### config.mk
export PLATFORM = ihp-sg13g2
export DESIGN_NAME = rvfi_reg_source
export DESIGN_NICKNAME = d
export VERILOG_FILES = /design/src/rtl/rvfi_reg_source_pkg.sv /design/src/rtl/rvfi_reg_source_fwd.sv /design/src/rtl/rvfi_reg_source.sv
export SDC_FILE = /design/constraint.sdc
export NUM_CORES = 2
export LEC_CHECK = 0
export ABC_CLOCK_PERIOD_IN_PS = 24400
export BUFFER_PORTS_ARGS = -buffer_cell sg13g2_buf_2
export CAP_MARGIN = 0
export CORE_MARGIN = 25
export CORE_UTILIZATION = 45
export DETAILED_ROUTE_END_ITERATION = 8
export PLACE_DENSITY = 0.74
export SLEW_MARGIN = 30
export SYNTH_ARGS = -nofsm -noshare
export SYNTH_HDL_FRONTEND = slang
export SYNTH_SLANG_ARGS = --single-unit
### constraint.sdc
create_clock -name clock -period 24.4 [get_ports clock]
set_clock_uncertainty 0.1 [all_clocks]
set_input_delay 3.66 -clock clock [delete_from_list [all_inputs] [get_ports clock]]
set_output_delay 3.66 -clock clock [all_outputs]
set_load 0.01 [all_outputs]
### src/rtl/rvfi_reg_source_pkg.sv
// Shared constants and the channel-slice helper for the RVFI register source.
// Latency: n/a (declarations only).
// Backpressure: n/a.
package rvfi_reg_source_pkg;

    localparam int REG_IDX_W = 5;
    localparam int NREGS     = 32;
    localparam int ORDER_W   = 64;

    // Low bit of channel `ch` inside a flat per-channel vector of `width`-bit lanes.
    function automatic int ch_lo(input int ch, input int width);
        return ch * width;
    endfunction

endpackage

### src/rtl/rvfi_reg_source_fwd.sv
// Per-channel rs1/rs2 read network: shadow file plus same-beat writes of lower channels.
// Latency: purely combinational.
// Backpressure: none; consumer decides when results are used.
//
// Ports:
//   i_shadow            architectural register file (entry 0 is never written)
//   i_valid             per-channel retire valid
//   i_rs1/rs2/rd_addr   per-channel register indices, flat NRET*5
//   i_rd_wdata          per-channel rd write data, flat NRET*XLEN
//   o_rs1/rs2_rdata     per-channel read data after channel-order forwarding
module rvfi_reg_source_fwd
    import rvfi_reg_source_pkg::*;
#(
    parameter int XLEN = 32,
    parameter int NRET = 1
) (
    input  logic [NREGS-1:0][XLEN-1:0]  i_shadow,
    input  logic [NRET-1:0]             i_valid,
    input  logic [NRET*REG_IDX_W-1:0]   i_rs1_addr,
    input  logic [NRET*REG_IDX_W-1:0]   i_rs2_addr,
    input  logic [NRET*REG_IDX_W-1:0]   i_rd_addr,
    input  logic [NRET*XLEN-1:0]        i_rd_wdata,
    output logic [NRET*XLEN-1:0]        o_rs1_rdata,
    output logic [NRET*XLEN-1:0]        o_rs2_rdata
);

    logic [REG_IDX_W-1:0] w_a1;
    logic [REG_IDX_W-1:0] w_a2;
    logic [REG_IDX_W-1:0] w_wr;
    logic [XLEN-1:0]      w_d1;
    logic [XLEN-1:0]      w_d2;
    logic [NRET*XLEN-1:0] w_rs1_rdata;
    logic [NRET*XLEN-1:0] w_rs2_rdata;

    always_comb begin
        w_rs1_rdata = '0;
        w_rs2_rdata = '0;
        w_a1        = '0;
        w_a2        = '0;
        w_wr        = '0;
        w_d1        = '0;
        w_d2        = '0;
        for (int c = 0; c < NRET; c++) begin
            w_a1 = i_rs1_addr[ch_lo(c, REG_IDX_W) +: REG_IDX_W];
            w_a2 = i_rs2_addr[ch_lo(c, REG_IDX_W) +: REG_IDX_W];
            w_d1 = (w_a1 == '0) ? '0 : i_shadow[w_a1];
            w_d2 = (w_a2 == '0) ? '0 : i_shadow[w_a2];
            // Walk lower channels in ascending order so the highest earlier writer wins.
            for (int k = 0; k < c; k++) begin
                w_wr = i_rd_addr[ch_lo(k, REG_IDX_W) +: REG_IDX_W];
                if (i_valid[k] && (w_wr != '0)) begin
                    if (w_wr == w_a1) w_d1 = i_rd_wdata[ch_lo(k, XLEN) +: XLEN];
                    if (w_wr == w_a2) w_d2 = i_rd_wdata[ch_lo(k, XLEN) +: XLEN];
                end
            end
            w_rs1_rdata[ch_lo(c, XLEN) +: XLEN] = w_d1;
            w_rs2_rdata[ch_lo(c, XLEN) +: XLEN] = w_d2;
        end
    end

    assign o_rs1_rdata = w_rs1_rdata;
    assign o_rs2_rdata = w_rs2_rdata;

endmodule

### src/rtl/rvfi_reg_source.sv
// Retire-event to RVFI register-field source with shadow register file and order counter.
// Latency: 1 cycle from accept to rvfi_* outputs.
// Backpressure: in_ready = output empty or out_ready; outputs, shadow and counter hold while stalled.
//
// Ports:
//   clock, reset        rising-edge clock, asynchronous active-high reset
//   in_valid/in_ready   per-channel retire valid, single all-channel ready
//   in_rs1/rs2/rd_addr  register indices, in_rd_wdata rd write data
//   out_ready           sink accepts the registered output stage
//   rvfi_*              registered RVFI valid/order/address/data fields
`ifndef RISCV_FORMAL_XLEN
`define RISCV_FORMAL_XLEN 32
`endif
`ifndef RISCV_FORMAL_NRET
`define RISCV_FORMAL_NRET 1
`endif

module rvfi_reg_source
    import rvfi_reg_source_pkg::*;
#(
    parameter int XLEN = `RISCV_FORMAL_XLEN,
    parameter int NRET = `RISCV_FORMAL_NRET
) (
    input  logic                        clock,
    input  logic                        reset,
    input  logic [NRET-1:0]             in_valid,
    output logic                        in_ready,
    input  logic [NRET*REG_IDX_W-1:0]   in_rs1_addr,
    input  logic [NRET*REG_IDX_W-1:0]   in_rs2_addr,
    input  logic [NRET*REG_IDX_W-1:0]   in_rd_addr,
    input  logic [NRET*XLEN-1:0]        in_rd_wdata,
    input  logic                        out_ready,
    output logic [NRET-1:0]             rvfi_valid,
    output logic [NRET*ORDER_W-1:0]     rvfi_order,
    output logic [NRET*REG_IDX_W-1:0]   rvfi_rs1_addr,
    output logic [NRET*REG_IDX_W-1:0]   rvfi_rs2_addr,
    output logic [NRET*REG_IDX_W-1:0]   rvfi_rd_addr,
    output logic [NRET*XLEN-1:0]        rvfi_rs1_rdata,
    output logic [NRET*XLEN-1:0]        rvfi_rs2_rdata,
    output logic [NRET*XLEN-1:0]        rvfi_rd_wdata
);

    logic [NREGS-1:0][XLEN-1:0] r_shadow;
    logic [NREGS-1:0][XLEN-1:0] w_shadow_nxt;
    logic [ORDER_W-1:0]         r_order;
    logic [ORDER_W-1:0]         w_order_nxt;
    logic                       w_accept;
    logic [REG_IDX_W-1:0]       w_rd;

    logic [NRET*XLEN-1:0]       w_fwd_rs1;
    logic [NRET*XLEN-1:0]       w_fwd_rs2;

    logic [NRET-1:0]            w_valid;
    logic [NRET*ORDER_W-1:0]    w_order;
    logic [NRET*REG_IDX_W-1:0]  w_rs1_addr;
    logic [NRET*REG_IDX_W-1:0]  w_rs2_addr;
    logic [NRET*REG_IDX_W-1:0]  w_rd_addr;
    logic [NRET*XLEN-1:0]       w_rs1_rdata;
    logic [NRET*XLEN-1:0]       w_rs2_rdata;
    logic [NRET*XLEN-1:0]       w_rd_wdata;

    assign in_ready = (rvfi_valid == '0) | out_ready;
    assign w_accept = in_ready & (|in_valid);

    rvfi_reg_source_fwd #(
        .XLEN (XLEN),
        .NRET (NRET)
    ) u_fwd (
        .i_shadow    (r_shadow),
        .i_valid     (in_valid),
        .i_rs1_addr  (in_rs1_addr),
        .i_rs2_addr  (in_rs2_addr),
        .i_rd_addr   (in_rd_addr),
        .i_rd_wdata  (in_rd_wdata),
        .o_rs1_rdata (w_fwd_rs1),
        .o_rs2_rdata (w_fwd_rs2)
    );

    // Build the next output beat, next shadow file and next counter.
    // Invalid channels stay all-zero and consume no order number.
    always_comb begin
        w_shadow_nxt = r_shadow;
        w_order_nxt  = r_order;
        w_valid      = '0;
        w_order      = '0;
        w_rs1_addr   = '0;
        w_rs2_addr   = '0;
        w_rd_addr    = '0;
        w_rs1_rdata  = '0;
        w_rs2_rdata  = '0;
        w_rd_wdata   = '0;
        w_rd         = '0;
        for (int c = 0; c < NRET; c++) begin
            if (in_valid[c]) begin
                w_rd = in_rd_addr[ch_lo(c, REG_IDX_W) +: REG_IDX_W];
                w_valid[c] = 1'b1;
                w_order[ch_lo(c, ORDER_W) +: ORDER_W] = w_order_nxt;
                w_order_nxt = w_order_nxt + ORDER_W'(1);
                w_rs1_addr[ch_lo(c, REG_IDX_W) +: REG_IDX_W] = in_rs1_addr[ch_lo(c, REG_IDX_W) +: REG_IDX_W];
                w_rs2_addr[ch_lo(c, REG_IDX_W) +: REG_IDX_W] = in_rs2_addr[ch_lo(c, REG_IDX_W) +: REG_IDX_W];
                w_rd_addr[ch_lo(c, REG_IDX_W) +: REG_IDX_W]  = w_rd;
                w_rs1_rdata[ch_lo(c, XLEN) +: XLEN] = w_fwd_rs1[ch_lo(c, XLEN) +: XLEN];
                w_rs2_rdata[ch_lo(c, XLEN) +: XLEN] = w_fwd_rs2[ch_lo(c, XLEN) +: XLEN];
                if (w_rd != '0) begin
                    w_rd_wdata[ch_lo(c, XLEN) +: XLEN] = in_rd_wdata[ch_lo(c, XLEN) +: XLEN];
                    w_shadow_nxt[w_rd] = in_rd_wdata[ch_lo(c, XLEN) +: XLEN];
                end
            end
        end
    end

    always_ff @(posedge clock or posedge reset) begin
        if (reset) begin
            r_shadow <= '0;
            r_order  <= '0;
        end else if (w_accept) begin
            r_shadow <= w_shadow_nxt;
            r_order  <= w_order_nxt;
        end
    end

    // Output stage reloads whenever it may advance; an idle beat loads all-zero.
    always_ff @(posedge clock or posedge reset) begin
        if (reset) begin
            rvfi_valid     <= '0;
            rvfi_order     <= '0;
            rvfi_rs1_addr  <= '0;
            rvfi_rs2_addr  <= '0;
            rvfi_rd_addr   <= '0;
            rvfi_rs1_rdata <= '0;
            rvfi_rs2_rdata <= '0;
            rvfi_rd_wdata  <= '0;
        end else if (in_ready) begin
            rvfi_valid     <= w_valid;
            rvfi_order     <= w_order;
            rvfi_rs1_addr  <= w_rs1_addr;
            rvfi_rs2_addr  <= w_rs2_addr;
            rvfi_rd_addr   <= w_rd_addr;
            rvfi_rs1_rdata <= w_rs1_rdata;
            rvfi_rs2_rdata <= w_rs2_rdata;
            rvfi_rd_wdata  <= w_rd_wdata;
        end
    end

endmodule

Word level (Yosys, flattened, before mapping)
Cells that the tools add are included.
Operators by class
  $lt $le $gt $ge: 4
  bitwise gates (word level): 3
  add/sub/neg operators: 1
  mux-type cells: 18
  reductions and logical operators: 6
Operators by type and width (count)
  1024-bit bitwise mux: 1
  32-bit binary-select mux with 5-bit select: 2
  32-bit 2-to-1 mux: 9
  32-bit demux with 5-bit select: 1
  64-bit by 1-bit adder with 64-bit output (second input constant): 1
  64-bit 2-to-1 mux: 1
  5-bit by 6-bit less-than comparator with 1-bit output (second input constant): 3
  5-bit 2-to-1 mux: 3
  5-bit logical NOT: 2
  5-bit by 1-bit >= comparator with 1-bit output (second input constant): 1
  5-bit nonzero test: 1
  3-bit AND reduction: 1
  2-bit AND reduction: 1
  1-bit AND: 1
  1-bit logical AND: 1
  1-bit 2-to-1 mux: 1
  1-bit NOT: 1
  1-bit bitwise OR: 1
Word-level totals
  bits in registers: 1264
  output and inout bits: 177

Depth between registers and ports, before layout
  depth after elaboration: 5
  gate-level depth with buffers: 11

By module
A second synthesis with hierarchy kept.
Unflattened totals
  cells, all modules: 4567
  area, all modules: 116874.1 um^2
By module, submodules not included
  rvfi_reg_source: cells each 3174, area an instance 86885.0 um^2, times used 1
  rvfi_reg_source_fwd: cells each 1393, area an instance 29989.1 um^2, times used 1

Least setup slack after synthesis
OpenSTA, ideal clock, no wires.
  kind: input-to-output
  start point: in out_ready
  end point: out in_ready
  path slack: 16797 ps
  stages on the path: 3
  buffers on the path: 1
  required time: 20640 ps
  arrival time: 3843 ps
  path through: nor2b_1 -> buf_2 -> inv_2
Between the ends
  cells in the longest elaborated chain, start to end: 1
Ends and longest elaborated chain
  start, declared: RTL line rvfi_reg_source.sv:32  | input logic out_ready,
  1-bit bitwise OR: RTL line rvfi_reg_source.sv:62  | assign in_ready = (rvfi_valid == '0) | out_ready;
  end, declared: RTL line rvfi_reg_source.sv:27  | output logic in_ready,
Every way passes these cells.

Worst setup path after layout
Same ends and word-level chain as after synthesis.

==> qor.yml <==
global_routing:
  grt_first_pass_wirelength_um: 404000
  metal4_usage_pct: 0.615
  grt_max_degree: 17
  grt_use_total_pct: 11.6
  grt-ovfl-total: 0
  grt_antenna_before_repair: 1
  grt_pass1_vias: 44253
  grt_busiest_layer: "Metal2"
  use_metal3_pct: 19.9
  globalRoutemetal2Util_pct: 26.3
die:
  coreArea_um2: 254000
  die_area_um2: 308000
  rows: 133
  die_width_um: 555
  die_h_um: 555
  ioPinCount: 228
  start_util_pct: 45.3
  tap-cell-count: 0
timing:
  finalSetupTns_ns: 0
  whs_ns: 0.181
  setup_viol: 0
  clock.fmax_mhz: 127
  finalCriticalPeriod_ns: 7.88
  rsz0062_at_grt: "false"
  period_share_pct: 32.3
  max_slew_margin_pct: 53.2
  tightest_slew_ns: 1.17
  drv_fanout: 1
  finalHoldViolCount: 0
  slew_viol_final: 0
setup_path:
  critPathRequiredTime_ns: 20.64
  crit_buf_inv: 3
  cp_top_family: "buffers and inverters"
  critPathCaptureType: "primary output"
  crit_slowest_cell: "nor2b_1"
  path_common_cell: "buf_2"
  crit_chain: "buf_2 -> nor2b_1 -> inv_2 -> buf_2"
  cp.arrival_ns: 4.12
  setup.worst_path.class: "input pin to primary output"
  slowest_delay_ns: 0.18
  worst_setup_path_start_kind: "input pin"
  crit_fanout: 3
clocking:
  h-tree-depth: 5
  cts_buffer_depth: 4
  clockRootBuffer: "buf_16"
  insertion_delay_ns: 0.44
  cts_tree: "done"
  cts_sinks: 1232
  ctsResizeCount: 0
  ctsHoldBuffers: 0
  clk_pin_slew_ns: 0.02
  cts_inserted_buffers: 203
  cts_setup_buffers: 0
place:
  dpl.hpwl_um: 212000
  dpl-instance-area_um2: 117000
  gp_congestion: 0.511
  io_buffers: 227
final_layout:
  antennaDiodeCount: 0
  area_growth_pct: 10.5
  ff_latch_area_um2: 60400
  nets: 5421
  fin_area_um2: 127000
  drive_gt1_share_pct: 8.30
  fillers: 13040
  multiInputGateArea_um2: 48400
synth:
  synth_top_area_share_pct: 52.6
  yosysWarnings: 1
  netlist_instances: 4719
  synth-seq-cells: 1232
  synth_common_cells: "dfrbpq_1, mux2_1, mux4_1"
  yosysSeqAreaShare_pct: 52.6
  synth_area_um2: 115000
  synth.most_common_cell: "dfrbpq_1"
  synth-main-ff-cell: "dfrbpq_1"
  yosys.area.top_type: "dfrbpq_1"
  syn_nets: 4770
  ys_types: 35
  synth_area_leaders: "dfrbpq_1, mux2_1, mux4_1"
  syn_avg_cell_area_um2: 24.3
route:
  vias_per_cell: 8.12
  metal4WireLength_um: 13600
  drt_iter0_drc: 3266
  drtAntennaViolNets: 0
  wl_metal2_um: 136000
  routedWlPerCell_um: 53.2
  vias: 43613
  remaining_drc_errors: 0
  wl_metal3_um: 136000
  drt-total-wl_um: 286000
  firstDrtPassIters: 5
run:
  cap_violations: 0
power:
  intPower_mw: 4.72
  p_clk_share_pct: 32.8
  power_density_nw_per_um2: 45.5
  power_frac_comb_pct: 10.3
  p_leak_nw: 8900
  switchingPower_mw: 1.05
  sequentialPowerShare_pct: 56.9
  swShare_pct: 18.1
  peakVddDrop_v: 0.00136
hold_path:
  hold_class: "flop to flop"
outcome:
  status: "finished, violations left"
  violations: "max-fanout violations"
## per-layer routing
layer / share of wire (%) / vias to the layer above
Metal1: - / 20165
Metal2: 48 / 21870
Metal3: 47 / 1546
Metal5: 0.15 / -
Metal4: 4.7 / 32
## cell families (layout without fill, tap and decap cells)
family                 Yosys count  count (layout)  share of synthesized area [%]
multiplexers                  1585            1585                           31.8
flip-flops                    1232            1232                           52.6
buffers and inverters          731            1386                           5.33
AO/OA/AOI/OAI                  561             561                           5.30
AND/OR/NAND/NOR                546             546                           4.16
XOR/XNOR                        64              64                          0.809
## worst reg2reg max path: stages (launching register included)
cell and delay (ns):
dfrbpq_1 0.19, nor2b_1 0.13, nor2_2 0.09, buf_1 0.21, buf_1 0.39, nand2_1 0.15, or2_1 0.17, nor2_1 0.56
buf_1 0.40, buf_1 0.30, buf_1 0.40, mux2_1 0.25
## final cells by class
type	count	area share (%)
clock buffer	209	7.47
inverter	141	0.608
multi-input combinational	2756	38.1
sequential	1232	47.6
timing repair buffer	1036	6.25
## registers in the layout, indices dropped and copies added, names as in the netlist
| signal | cells |
|---|---|
| r_order | 64 |
| rvfi_rs1_addr | 5 |
| rvfi_rs1_rdata | 32 |
| rvfi_valid | 1 |
| rvfi_rd_wdata | 32 |
| rvfi_rd_addr | 5 |
| rvfi_order | 64 |
| rvfi_rs2_addr | 5 |
| r_shadow | 992 |
| rvfi_rs2_rdata | 32 |
## placed cells by master (no fill, tap or decap), types with 12 or more instances in the layout
master,instances
nor2_1,66
dfrbpq_1,1232
xor2_1,18
mux4_1,391
buf_2,228
nand2_1,182
mux2_1,1194
nand4_1,44
buf_16,209
a221oi_1,98
and2_1,23
a22oi_1,235
or2_1,23
a21oi_1,71
nor3_1,14
inv_1,139
nand2b_1,56
nor2b_1,65
o21ai_1,145
xnor2_1,46
buf_1,808
nand3_1,29
a21o_1,12
## final timing paths
check                                   startpoint            endpoint  slack (ns)  cells past startpoint
worst max-delay path                     out_ready            in_ready       16.52                      4
max in group asynchronous                    reset      rvfi_order[50]       18.07                     13
min in group asynchronous                    reset   rvfi_rd_wdata[20]        3.42                      2
worst min register to register  rvfi_rs2_rdata[14]  rvfi_rs2_rdata[14]        0.18                      2
worst max register to register          rvfi_valid       r_shadow[586]       20.93                     11
worst min-delay path            rvfi_rs2_rdata[14]  rvfi_rs2_rdata[14]        0.18                      2
## power groups by stage
stage	Combinational (mW)	Sequential, mW	Clock (mW)
after floorplan	0.456	3.35	0
after global placement	0.578	3.29	0
after detailed placement	0.587	3.30	0
after CTS	0.592	3.28	1.88
after global routing	0.636	3.31	1.95
final	0.598	3.29	1.89
## per-stage QoR
step	std cells	worst slack (ns)	util (%)	total power, mW
after floorplan	4719	10.10	-	3.81
after global placement	5165	16.49	46.3	3.87
after detailed placement	5165	16.48	46.3	3.89
after CTS	5374	16.49	50.0	5.75
after global routing	5374	16.46	50.0	5.90
final	5374	16.52	50.0	5.78
Power figures use the tool's default switching activity.
